--- src/rtl/sd_mod_nsel_if.sv ---
// Sample/select bus of the sigma-delta modulator: input words, select
// handshake, clock enable, saturation flag and the output bitstream.
interface sd_mod_nsel_if #(
   parameter int BITWIDTH = 40,
   parameter int NSEL     = 4
);
   localparam int SW = (NSEL > 1) ? $clog2(NSEL) : 1;

   logic                     en;
   logic [NSEL*BITWIDTH-1:0] kin;
   logic [SW-1:0]            sel;
   logic                     sel_valid;
   logic                     sel_ready;
   logic                     sat_clr;
   logic                     sat_flag;
   logic                     sd_out;

   modport master (
      output en, kin, sel, sel_valid, sat_clr,
      input  sel_ready, sat_flag, sd_out
   );

   modport slave (
      input  en, kin, sel, sel_valid, sat_clr,
      output sel_ready, sat_flag, sd_out
   );
endinterface

--- src/rtl/sd_mod_nsel.sv ---
// 1st/2nd-order sigma-delta modulator with frame-aligned input select.
// Optional dither: define SD_DITHER_EN to add an LFSR bit into the input.
module sd_mod_nsel #(
   parameter int BITWIDTH = 40,
   parameter int NSEL     = 4,
   parameter int ORDER    = 2,
   parameter int FB_SHIFT = 16,
   parameter int FRAME    = 16,
   parameter logic signed [BITWIDTH-1:0] RESETVAL = '0
) (
   input logic          clk,
   input logic          reset,
   sd_mod_nsel_if.slave bus
);
   localparam int SW = (NSEL > 1) ? $clog2(NSEL) : 1;
   localparam int FW = (FRAME > 1) ? $clog2(FRAME) : 1;
   localparam int W  = BITWIDTH + 2;

   localparam logic signed [W-1:0] MAXV = {3'b000, {(BITWIDTH-1){1'b1}}};
   localparam logic signed [W-1:0] MINV = {3'b111, {(BITWIDTH-1){1'b0}}};
   localparam logic signed [W-1:0] FBM  = {{(W-1){1'b0}}, 1'b1} << FB_SHIFT;
   localparam logic [FW-1:0]       LAST = FW'(FRAME - 1);
   localparam logic [SW:0]         NSEL_W = (SW+1)'(NSEL);

   if (ORDER != 1 && ORDER != 2) begin : g_bad_order
      $error("sd_mod_nsel: ORDER must be 1 or 2");
   end

   logic signed [BITWIDTH-1:0] acc1;
   logic signed [BITWIDTH-1:0] acc2;
   logic signed [BITWIDTH-1:0] acc_last;
   logic signed [BITWIDTH-1:0] x;
   logic signed [BITWIDTH-1:0] nxt1;
   logic signed [BITWIDTH-1:0] nxt2;
   logic signed [W-1:0]        fb;
   logic signed [W-1:0]        dith;
   logic signed [W-1:0]        sum1;
   logic signed [W-1:0]        sum2;
   logic                       clip1;
   logic                       clip2;
   logic                       clip;
   logic [SW-1:0]              sel_act;
   logic [SW-1:0]              sel_req;
   logic                       pending;
   logic [FW-1:0]              frame_cnt;
   logic                       sat_flag;
   logic                       sd_out;
   logic                       accept;
   logic                       sel_ok;
   logic                       wrap;

   function automatic logic signed [BITWIDTH-1:0] clamp(
      input logic signed [W-1:0] s
   );
      if (s > MAXV)
         return MAXV[BITWIDTH-1:0];
      else if (s < MINV)
         return MINV[BITWIDTH-1:0];
      else
         return s[BITWIDTH-1:0];
   endfunction

`ifdef SD_DITHER_EN
   localparam logic signed [W-1:0] DITH =
      {{(W-1){1'b0}}, 1'b1} << (FB_SHIFT - 8);

   logic [15:0] lfsr;

   // Galois form of x^16+x^14+x^13+x^11+1, shifting right
   always_ff @(posedge clk) begin
      if (reset)
         lfsr <= 16'hACE1;
      else if (bus.en)
         lfsr <= {1'b0, lfsr[15:1]} ^ (lfsr[0] ? 16'hB400 : 16'h0000);
   end

   assign dith = lfsr[0] ? DITH : '0;
`else
   assign dith = '0;
`endif

   assign acc_last = (ORDER == 1) ? acc1 : acc2;
   assign sd_out   = ~acc_last[BITWIDTH-1];

   always_comb begin
      fb    = sd_out ? FBM : -FBM;
      x     = bus.kin[sel_act*BITWIDTH +: BITWIDTH];
      // Two guard bits hold acc + x - fb without overflow
      sum1  = {{2{acc1[BITWIDTH-1]}}, acc1}
            + {{2{x[BITWIDTH-1]}}, x} + dith - fb;
      sum2  = {{2{acc2[BITWIDTH-1]}}, acc2}
            + {{2{acc1[BITWIDTH-1]}}, acc1} - fb;
      clip1 = (sum1 > MAXV) || (sum1 < MINV);
      clip2 = (sum2 > MAXV) || (sum2 < MINV);
      clip  = clip1 || ((ORDER == 2) && clip2);
      nxt1  = clamp(sum1);
      nxt2  = clamp(sum2);
   end

   assign accept = bus.sel_valid & ~pending;
   assign sel_ok = {1'b0, bus.sel} < NSEL_W;
   assign wrap   = bus.en & (frame_cnt == LAST);

   always_ff @(posedge clk) begin
      if (reset) begin
         acc1      <= RESETVAL;
         acc2      <= RESETVAL;
         sel_act   <= '0;
         sel_req   <= '0;
         pending   <= 1'b0;
         frame_cnt <= '0;
         sat_flag  <= 1'b0;
      end else begin
         if (bus.en) begin
            acc1      <= nxt1;
            frame_cnt <= wrap ? '0 : frame_cnt + 1'b1;
            if (ORDER == 2)
               acc2 <= nxt2;
         end
         // accept needs pending=0, so it never collides with an apply
         if (accept) begin
            if (sel_ok) begin
               sel_req <= bus.sel;
               pending <= 1'b1;
            end
         end else if (wrap && pending) begin
            sel_act <= sel_req;
            pending <= 1'b0;
         end
         if (bus.en && clip)
            sat_flag <= 1'b1;
         else if (bus.sat_clr)
            sat_flag <= 1'b0;
      end
   end

   assign bus.sel_ready = ~pending;
   assign bus.sat_flag  = sat_flag;
   assign bus.sd_out    = sd_out;
endmodule

--- src/flat_wrapper.sv ---
// flat-port wrapper written by rule: the top's interface ports become plain ports
module sd_mod_nsel_flat 
#(
   parameter int BITWIDTH = 40,
   parameter int NSEL     = 4,
   parameter int ORDER    = 2,
   parameter int FB_SHIFT = 16,
   parameter int FRAME    = 16,
   parameter logic signed [BITWIDTH-1:0] RESETVAL = '0
)
  (clk, reset, bus_en, bus_kin, bus_sel, bus_sel_valid, bus_sat_clr, bus_sel_ready, bus_sat_flag, bus_sd_out);
  sd_mod_nsel_if #(.BITWIDTH(BITWIDTH), .NSEL(NSEL)) bus_i ();
  input logic clk;
  input logic reset;
  input wire logic [$bits(bus_i.en)-1:0] bus_en;
  input wire logic [$bits(bus_i.kin)-1:0] bus_kin;
  input wire logic [$bits(bus_i.sel)-1:0] bus_sel;
  input wire logic [$bits(bus_i.sel_valid)-1:0] bus_sel_valid;
  input wire logic [$bits(bus_i.sat_clr)-1:0] bus_sat_clr;
  output wire logic [$bits(bus_i.sel_ready)-1:0] bus_sel_ready;
  output wire logic [$bits(bus_i.sat_flag)-1:0] bus_sat_flag;
  output wire logic [$bits(bus_i.sd_out)-1:0] bus_sd_out;
  assign bus_i.en = bus_en;
  assign bus_i.kin = bus_kin;
  assign bus_i.sel = bus_sel;
  assign bus_i.sel_valid = bus_sel_valid;
  assign bus_i.sat_clr = bus_sat_clr;
  assign bus_sel_ready = bus_i.sel_ready;
  assign bus_sat_flag = bus_i.sat_flag;
  assign bus_sd_out = bus_i.sd_out;
  sd_mod_nsel #(.BITWIDTH(BITWIDTH), .NSEL(NSEL), .ORDER(ORDER), .FB_SHIFT(FB_SHIFT), .FRAME(FRAME), .RESETVAL(RESETVAL)) u_core (.clk(clk), .reset(reset), .bus(bus_i));
endmodule
--- config.mk ---
export PLATFORM = ihp-sg13g2
export DESIGN_NAME = sd_mod_nsel_flat
export DESIGN_NICKNAME = d
export VERILOG_FILES = /design/src/rtl/sd_mod_nsel_if.sv /design/src/rtl/sd_mod_nsel.sv /design/src/flat_wrapper.sv
export SDC_FILE = /design/constraint.sdc
export NUM_CORES = 1
export LEC_CHECK = 0
export ABC_AREA = 1
export ABC_CLOCK_PERIOD_IN_PS = 9800
export CAP_MARGIN = 0
export CORE_MARGIN = 20
export CORE_UTILIZATION = 55
export DETAILED_ROUTE_END_ITERATION = 8
export DONT_BUFFER_PORTS = 1
export GPL_TIMING_DRIVEN = 0
export PLACE_DENSITY = 0.71
export SETUP_SLACK_MARGIN = 0.02
export SKIP_CTS_REPAIR_TIMING = 1
export SLEW_MARGIN = 20
export SYNTH_ARGS = -nofsm -noshare
export SYNTH_HDL_FRONTEND = slang
export SYNTH_SLANG_ARGS = --single-unit
--- constraint.sdc ---
create_clock -name clk -period 9.8 [get_ports clk]
set_clock_uncertainty 0.05 [all_clocks]
set_input_delay 1.47 -clock clk [delete_from_list [all_inputs] [get_ports clk]]
set_output_delay 1.47 -clock clk [all_outputs]
set_load 0.01 [all_outputs]
==> results of run 1 <==
-- flip-flops by register name (all words and copies together), names as in the netlist --
| signal | cells |
|---|---|
| u_core.sel_act | 2 |
| u_core.bus.sat_flag | 1 |
| u_core.sel_req | 2 |
| u_core.frame_cnt | 4 |
| u_core.acc1 | 40 |
| u_core.pending | 1 |
| u_core.acc2 | 40 |
-- synthesized netlist by cell type --
cell type,count
and2_2,1
inv_4,3
nor2b_1,37
inv_1,214
and2_1,7
dfrbpq_1,90
a21oi_1,195
buf_8,33
tiehi,1
buf_1,8
buf_16,23
nand2_2,101
xnor2_1,90
a21oi_2,43
nand3b_1,9
nor2_2,8
a22oi_1,1
buf_2,11
o21ai_1,155
xor2_1,40
nand2b_2,3
nand2_1,389
a21o_1,12
buf_4,7
nand3_1,99
dlygate4sd2_1,3
inv_8,2
or2_2,1
nor2_1,194
nor3_1,6
and3_1,1
nor2b_2,7
inv_2,5
nand4_1,4
nand2b_1,39
-- critical path, delay by kind of cell, from the launching register on --
kind	cells	cell delay [ns]
flops	1	0.21
buf+inv	35	5.16
simple gates	10	0.89
compound gates	4	0.54
xor+xnor	1	0.12
-- stage by stage --
step           util [%]  cells  power [W]  hold WS, ns  instance area, um2
2_1_floorplan         -   1931    0.00259        0.218               21800
3_3_place_gp       57.8   1931    0.00292        0.232               21800
3_5_place_dp       59.1   2002    0.00304        0.240               22300
4_1_cts            61.2   2025    0.00342        0.249               23100
5_1_grt            61.2   2026    0.00371        0.263               23100
6_report           61.2   2026    0.00341        0.242               23100
-- cells by family (layout without fill, tap and decap cells) --
logic type             count (synthesis)  in the layout  share of synthesized area (%)
AO/OA/AOI/OAI                        406            406                           18.8
XOR/XNOR                             130            130                           8.94
buffers and inverters                309            404                           16.1
flip-flops                            90             90                           20.9
other                                  1             90                         0.0344
AND/OR/NAND/NOR                      906            906                           35.3
-- layer usage --
layer	wire, um	share of wire (%)	GRT usage (%)	vias up
Metal4	1240	2.8	0.261	0
Metal1	-	-	-	6169
Metal3	19800	45	17.4	187
Metal2	23200	52	26.1	4931
Metal5	0	0	0	-
-- power by group through the flow --
stage          clock network, W  logic [W]  registers (W)
6_report               0.000367    0.00232       0.000732
5_1_grt                0.000387    0.00258       0.000742
3_3_place_gp                  0    0.00219       0.000735
2_1_floorplan                 0    0.00188       0.000716
4_1_cts                0.000372    0.00232       0.000733
3_5_place_dp                  0    0.00231       0.000738
-- how the worst max path moves through the flow --
stage,start,to,slack (ns),depth (start not counted)
2_1_floorplan,bus_kin[40],u_core.acc1[26],4.81,49
3_3_place_gp,bus_kin[40],u_core.acc1[26],4.16,49
3_5_place_dp,u_core.sel_act[0],u_core.acc1[35],2.91,49
4_1_cts,u_core.sel_act[0],u_core.acc1[35],2.87,49
5_1_grt,u_core.sel_act[0],u_core.acc1[29],1.99,50
6_report,u_core.sel_act[0],u_core.acc1[35],2.66,50
-- area by class of cell --
type	count	area, um2	share of cell area [%]
clock inverter	6	32.7	0.142
tie	90	653	2.83
sequential	90	4410	19.1
clock buffer	17	749	3.25
multi-input combinational	1442	13300	57.7
buffer	85	2120	9.21
inverter	224	1270	5.51
timing repair buffer	72	523	2.27
-- cell usage in the layout (no fill, tap or decap), types with 40 or more instances in the layout --
cell and n:
a21oi_2 43, buf_1 80, nand2_2 101, inv_1 220, nand3_1 99, dfrbpq_1 90, a21oi_1 195, nor2_1 194
nand2_1 389, o21ai_1 155, tiehi 90, xnor2_1 90, xor2_1 40
==> reports/results.ini, run 1 <==
[sta]
finalSetupViolCount=0
period_needed_ns=7.14
fanout_violations=1
drv_slew=0
slew_headroom_pct=84.2
fin_crit_sh_pct=72.8
rsz0062_at_grt=false
max_freq_ghz=0.140
tightestPinTransition_ns=0.395
finalHoldViolCount=0
fin_tns_setup_ns=0
setup_ws_ns=2.66

[clock_tree]
cts_tree=built
path_clk_slew_ns=0.03
cts.sinks=90
worstSkewPairLatency_ns=0.30
root_buffer=buf_8
clk_path_buf_depth=2
htreeDepth=4
cts_buffers=17

[yosys]
synthesis.area_um2=21100
syn_inst=1842
syn_avg_cell_area_um2=11.5
ys_types=35
ys_ff_latch=90
synth_top_area_share_pct=20.9
synth_warnings=1
ys_seq_area_share_pct=20.9
synth_top_area_cell=dfrbpq_1
synth.area.top_cells=dfrbpq_1 21%, nand2_1 13%, a21oi_1 8.4%, nor2_1 6.7%, o21ai_1 6.7%

[routing]
routed_wl_mm=44.2
ant_nets=0
drt_iter0_drc=407
wl_per_cell_um=21.8
drc=0
via_per_inst=5.57
drt_pass1_iterations=5
route.vias.total=11300

[finish]
n_fill_cell=2170
layout-drive-gt1-share_pct=13.1
antenna_cells=0
area_growth_pct=9.24
nets=2189

[flow_run]
drv_cap=0

[min_path]
hold_depth=2
min_path_type=flip-flop to flip-flop
whs_endpoint=u_core.sel_req[0]
hold_start=u_core.sel_req[0]

[power_and_ir_drop]
internal_power_w=0.00193
pwr-share-seq_pct=21.4
clkPwrFrac_pct=10.7
ir_worst_vdd_mv=4.98
switching_share_pct=43.3
share_comb_of_total_power_pct=67.8
p_switching_w=0.00148
p_leak_nw=1040
powerDensity_nw_per_um2=148

[floorplanning]
die_w_um=236
die-area_um2=55700
io_pins=170
num_rows=51
core_area_um2=37700
tap-cell-count=0
fp.dieH_um=236
start_util_pct=56.0

[setup_path]
r2r-start=u_core.sel_act[0]
crit_path_end_kind=flip-flop
critPathMaxStageDelay_ns=0.29
crit_path_frequent_cell=buf_1
critPathArrivalTime_ns=7.25
r2r_end=u_core.acc1[35]
r2r_setup_slack_ns=2.66
reg2regPathDepth=50
slowest_stage=buf_1
crit_type=flip-flop to flip-flop
cp_max_fo=8
worstPathRequired_ns=9.92
startpoint_type=flip-flop

[placed_design]
gp_congestion=0.532
numPortBuffers=0
dp_slack_ns=2.91
place_hpwl_mm=38.1

[run_status]
violations=fanout limit
status=finished, violations left

[global_route]
grt_pass1_vias=11200
overflow=0
grt_max_degree=17
track_usage_pct=10.7
antenna_found_initial=0
grt_pass1_wl_mm=70.2

No activity file was read; power rests on OpenSTA's default activity.
==> run 2, diff against run 1 <==
ABC_CLOCK_PERIOD_IN_PS = 6400   (was 9800)
PLACE_DENSITY = 0.74   (was 0.71)
clock period = 6.4 ns   (was 9.8 ns; I/O delays follow)
==> run 2 against run 1 <==
Net effect: the flow still finishes with violations (fanout limit); via count about the same; largest cell class unchanged; critical endpoint is now u_core.acc1[29]; wire length about the same; sequential power is 53% higher.
==> reports/results.ini, run 2 (synthesized netlist as in run 1, its figures left out) <==
[routing]
dr_wl_metal3_mm=19.4  ; -2.2%
wl_per_cell_um=21.8  ; about the same
via_per_inst=5.57  ; about the same
drt_iter0_drc=467  ; +15%
drt_pass1_iterations=5  ; unchanged
ant_nets=0  ; unchanged
drc=0  ; unchanged
wl_metal2_mm=23.4  ; +0.99%
routed_wl_mm=44.2  ; about the same
wl_metal4_mm=1.45  ; +17%
route.vias.total=11300  ; +0.035%

[power_and_ir_drop]
switching_share_pct=43.3  ; about the same
fin_total_pwr_w=0.00525  ; +54%
share_comb_of_total_power_pct=67.9  ; about the same
internal_power_w=0.00297  ; +54%
ir_worst_vdd_mv=8.16  ; +64%
p_leak_nw=1040  ; -0.32%
powerDensity_nw_per_um2=227  ; +53%
pwr-share-seq_pct=21.4  ; about the same
p_switching_w=0.00227  ; +54%
clkPwrFrac_pct=10.7  ; about the same

[setup_path]
critPathMaxStageDelay_ns=0.21  ; -0.08 ns
critPathArrivalTime_ns=5.99  ; -1.26 ns
r2r_end=u_core.acc1[29]
crit_path_end_kind=flip-flop
slowest_stage=dfrbpq_1
reg2regPathDepth=50  ; unchanged
cp_max_fo=8  ; unchanged
startpoint_type=flip-flop
r2r_setup_slack_ns=0.54  ; -2.13 ns
r2r-start=u_core.sel_act[0]
crit_path_frequent_cell=buf_2
crit_type=flip-flop to flip-flop
worstPathRequired_ns=6.53  ; -3.39 ns

[finish]
seqCellArea_um2=4410  ; unchanged
largestRegisters=u_core.acc1 x40, u_core.acc2 x40, u_core.frame_cnt x4
antenna_cells=0  ; unchanged
final_cell_mix=389 x nand2_1, 220 x inv_1, 195 x a21oi_1, 194 x nor2_1, 155 x o21ai_1
layout-drive-gt1-share_pct=14.0  ; +0.88 points
nets=2190  ; +0.046%
n_fill_cell=2157  ; -0.60%
area_growth_pct=9.46
multi_input_area_um2=13300  ; unchanged
layout_commonest_cell=nand2_1

[global_route]
grt_pass1_vias=11200  ; -0.77%
grt_pass1_wl_mm=70.0  ; -0.37%
track_usage_pct=10.6  ; -0.10 points
overflow=0  ; unchanged
grt_max_degree=17  ; unchanged
antenna_found_initial=1  ; +1

[clock_tree]
path_clk_slew_ns=0.03  ; about the same
worstSkewPairLatency_ns=0.30  ; about the same
cts_buffers=17  ; unchanged
htreeDepth=4  ; unchanged
cts_tree=built
clk_path_buf_depth=2  ; unchanged
root_buffer=buf_8
cts.sinks=90  ; unchanged

[min_path]
hold_depth=2  ; unchanged
hold_start=u_core.sel_req[0]
min_path_type=flip-flop to flip-flop
whs_endpoint=u_core.sel_act[0]

[sta]
tightestPinTransition_ns=0.359  ; -0.0368 ns
drv_slew=0  ; unchanged
max_freq_ghz=0.171  ; +22%
fin_crit_sh_pct=91.6  ; +19 points
fanout_violations=1  ; unchanged
period_needed_ns=5.86  ; -1.27 ns
slew_headroom_pct=85.7  ; +1.5 points
rsz0062_at_grt=false
fin_tns_setup_ns=0  ; unchanged
finalHoldViolCount=0  ; unchanged
finalSetupViolCount=0  ; unchanged

[floorplanning]
num_rows=51  ; unchanged
fp.dieH_um=236  ; unchanged
core_area_um2=37700  ; unchanged
die_w_um=236  ; unchanged
tap-cell-count=0  ; unchanged
die-area_um2=55700  ; unchanged
start_util_pct=56.0  ; unchanged
io_pins=170  ; unchanged

[run_status]
violations=fanout limit
status=finished, violations left

[placed_design]
gp_congestion=0.536  ; +0.79%
numPortBuffers=0  ; unchanged
place_hpwl_mm=37.9  ; -0.56%

[flow_run]
drv_cap=0  ; unchanged

[run 2: cell types whose count changed in the layout (fill, tap and decap cells not counted)]
| cell | previous run | this run |
|---|---|---|
| buf_1 | 80 | 63 |
| buf_4 | 7 | 8 |
| buf_2 | 11 | 28 |
[run 2: worst max path at each step]
| stage | from | endpoint | slack, ns | cells past startpoint |
|---|---|---|---|---|
| after detailed placement | u_core.sel_act[0] | u_core.acc1[29] | -0.67 | 50 |
| final | u_core.sel_act[0] | u_core.acc1[29] | 0.54 | 50 |
| after CTS | u_core.sel_act[0] | u_core.acc1[29] | -0.70 | 50 |
| after global placement | bus_kin[40] | u_core.acc1[28] | 1.30 | 49 |
| after global routing | u_core.sel_act[0] | u_core.acc1[29] | 0.06 | 50 |
| after floorplan | bus_kin[40] | u_core.acc1[26] | 1.92 | 49 |
[run 2: critical path, delay by kind of cell (launching register included)]
family	cells	cell delay [ns]
buffers and inverters	34	4.00
and+or+nand+nor	11	0.88
DFF	1	0.21
xor gates and xnor gates	1	0.12
AOI/OAI and AO/OA	4	0.48
[run 2: final cells by class]
type / count / area share [%]
Buffer: 85 / 9.20
Clock buffer: 17 / 3.24
Inverter: 224 / 5.50
Multi-Input combinational cell: 1442 / 57.6
Tie cell: 90 / 2.83
Clock inverter: 6 / 0.141
Sequential cell: 90 / 19.1
Timing Repair Buffer: 73 / 2.46
[run 2: stage by stage]
step | setup WS, ns | instances | instance area [um2] | util (%) | hold WS [ns]
2_1_floorplan | 1.92 | 1931 | 21800 | - | 0.218
3_3_place_gp | 1.30 | 1931 | 21800 | 57.8 | 0.230
3_5_place_dp | -0.668 | 2002 | 22300 | 59.1 | 0.241
4_1_cts | -0.701 | 2025 | 23100 | 61.2 | 0.250
5_1_grt | 0.0551 | 2027 | 23100 | 61.3 | 0.277
6_report | 0.535 | 2027 | 23100 | 61.3 | 0.248
[run 2: routing by layer]
layer | track usage (%) | share of wire (%) | up-vias
Metal4 | 0.0869 | 3.3 | 0
Metal3 | 16.9 | 44 | 246
Metal2 | 26.4 | 53 | 4882
Metal1 | - | - | 6163
Metal5 | 0 | 0 | -
[run 2: power groups by stage]
stage	registers (W)	clock network (W)	logic, W
6_report	0.00112	0.000564	0.00356
3_3_place_gp	0.00112	0	0.00334
2_1_floorplan	0.00110	0	0.00288
5_1_grt	0.00114	0.000593	0.00394
3_5_place_dp	0.00113	0	0.00353
4_1_cts	0.00112	0.000571	0.00355
==> run 3, diff against run 2 <==
CELL_PAD_IN_SITES_DETAIL_PLACEMENT = 1   (was unset)
CELL_PAD_IN_SITES_GLOBAL_PLACEMENT = 1   (was unset)
CORE_UTILIZATION = 45   (was 55)
PLACE_DENSITY = unset   (was 0.74)
PLACE_DENSITY_LB_ADDON = 0.1   (was unset)
==> run 3 against run 2 <==
Net effect: the flow still finishes with violations (fanout limit); non-clock buffer count is 1 higher; sequential share of layout area hardly changed; critical path depth is 1 lower; global-route usage is 0.52 points lower; highest routed layer unchanged; largest power group unchanged; cell count hardly changed; utilization is 11 points lower.
==> reports/results.ini, run 3 (synthesized netlist as in run 1, its figures left out) <==
[run_status]
status=finished, violations left
violations=fanout limit

[power_and_ir_drop]
powerDensity_nw_per_um2=230  ; +1.5%
p_leak_nw=1330  ; +27%
ir_worst_vdd_mv=9.47  ; +16%
fin_total_pwr_w=0.00533  ; +1.6%

[sta]
max_freq_ghz=0.170  ; -0.14%
fin_tns_setup_ns=0  ; unchanged
period_needed_ns=5.87  ; +0.00817 ns
drv_slew=0  ; unchanged
rsz0062_at_grt=false
finalHoldViolCount=0  ; unchanged
tightestPinTransition_ns=0.381  ; +0.0225 ns
finalSetupViolCount=0  ; unchanged
fin_crit_sh_pct=91.8  ; +0.13 points
fanout_violations=1  ; unchanged
slew_headroom_pct=84.8  ; -0.90 points

[routing]
drc=0  ; unchanged
drt_iter0_drc=395  ; -15%
ant_nets=0  ; unchanged
wl_per_cell_um=24.6  ; +13%
route.vias.total=11400  ; +0.74%
routed_wl_mm=50.0  ; +13%
via_per_inst=5.61  ; +0.69%
drt_pass1_iterations=4  ; -1

[finish]
layout-drive-gt1-share_pct=14.0  ; +0.042 points
final_cell_mix=389 x nand2_1, 220 x inv_1, 195 x a21oi_1, 194 x nor2_1, 155 x o21ai_1
fin_area_um2=23100  ; about the same
antenna_cells=0  ; unchanged
nets=2191  ; +0.046%
final_util_pct=50.6  ; -11 points
layout_commonest_cell=nand2_1
largestRegisters=u_core.acc1 x40, u_core.acc2 x40, u_core.frame_cnt x4
area_growth_pct=9.50  ; about the same

[floorplanning]
fp.dieH_um=257  ; +8.8%
tap-cell-count=0  ; unchanged
num_rows=56  ; +9.8%
die_w_um=257  ; +8.8%
start_util_pct=46.2  ; -9.9 points
core_area_um2=45700  ; +21%
die-area_um2=65800  ; +18%
io_pins=170  ; unchanged

[clock_tree]
cts_tree=built
worstSkewPairLatency_ns=0.31  ; about the same
clk_path_buf_depth=2  ; unchanged
path_clk_slew_ns=0.03  ; about the same
cts_buffers=17  ; unchanged
htreeDepth=4  ; unchanged
cts.sinks=90  ; unchanged
root_buffer=buf_8

[placed_design]
gp_congestion=0.535  ; -0.11%
place_hpwl_mm=43.1  ; +14%
numPortBuffers=0  ; unchanged
dpl_cell_area_um2=22300  ; unchanged

[setup_path]
worstPathRequired_ns=6.52  ; about the same
startpoint_type=flip-flop
crit_path_end_kind=flip-flop
critPathMaxStageDelay_ns=0.27  ; +0.06 ns
cp_max_fo=8  ; unchanged
crit_path_frequent_cell=buf_2
crit_type=flip-flop to flip-flop
slowest_stage=buf_1
critPathArrivalTime_ns=6.00  ; about the same

[global_route]
grt_max_degree=17  ; unchanged
antenna_found_initial=0  ; -1
track_usage_pct=10.1  ; -0.52 points
grt_pass1_vias=11900  ; +6.6%
overflow=0  ; unchanged
grt_pass1_wl_mm=78.2  ; +12%

[flow_run]
drv_cap=0  ; unchanged

[min_path]
min_path_type=flip-flop to flip-flop

## run 3: cell types whose count changed in the layout (fill, tap and decap cells not counted)
cell | before | now
buf_2 | 28 | 29
## run 3: where the power goes
part | switching (W) | internal, W
Sequential | 0.0000968 | 0.00103
Clock | 0.000191 | 0.000377
Combinational | 0.00206 | 0.00157
Total | 0.00235 | 0.00297
## run 3: area by class of cell
class                           count  area (um2)
Buffer                             85        2120
Clock buffer                       17         749
Clock inverter                      6        32.7
Fill cell                        3566       22600
Inverter                          224        1270
Multi-Input combinational cell   1442       13300
Sequential cell                    90        4410
Tie cell                           90         653
Timing Repair Buffer               74         577
## run 3: layer usage
layer   vias up  global-route usage (%)  routed length (um)
Metal1     6169                       -                   -
Metal2     5090                    24.9               27200
Metal3      115                    16.1               21900
Metal4        0                   0.219                 900
Metal5        -                       0                   0
## run 3: worst max-delay path: cells and delay by family (launching register included)
kind                      cells  cell delay [ns]
xor gates and xnor gates      1             0.12
and+or+nand+nor              11             0.92
DFF                           1             0.21
buffers and inverters        33             3.95
AOI/OAI and AO/OA             4             0.52
## run 3: per-stage QoR
step	hold WS, ns	std cells	setup WS (ns)
after global routing	0.271	2028	0.0216
final	0.243	2028	0.527
after global placement	0.230	1931	1.20
after detailed placement	0.240	2002	-0.656
after CTS	0.249	2025	-0.687
after floorplan	0.218	1931	1.92
## run 3: path summary, 6_finish.rpt
kind	slack [ns]	depth (start not counted)	start	endpoint
setup / recovery	0.53	49	u_core.sel_act[0]	u_core.acc1[20]
hold / removal	0.24	2	u_core.sel_req[0]	u_core.sel_act[0]
setup reg to reg	0.53	49	u_core.sel_act[0]	u_core.acc1[20]
hold reg to reg	0.24	2	u_core.sel_req[0]	u_core.sel_act[0]
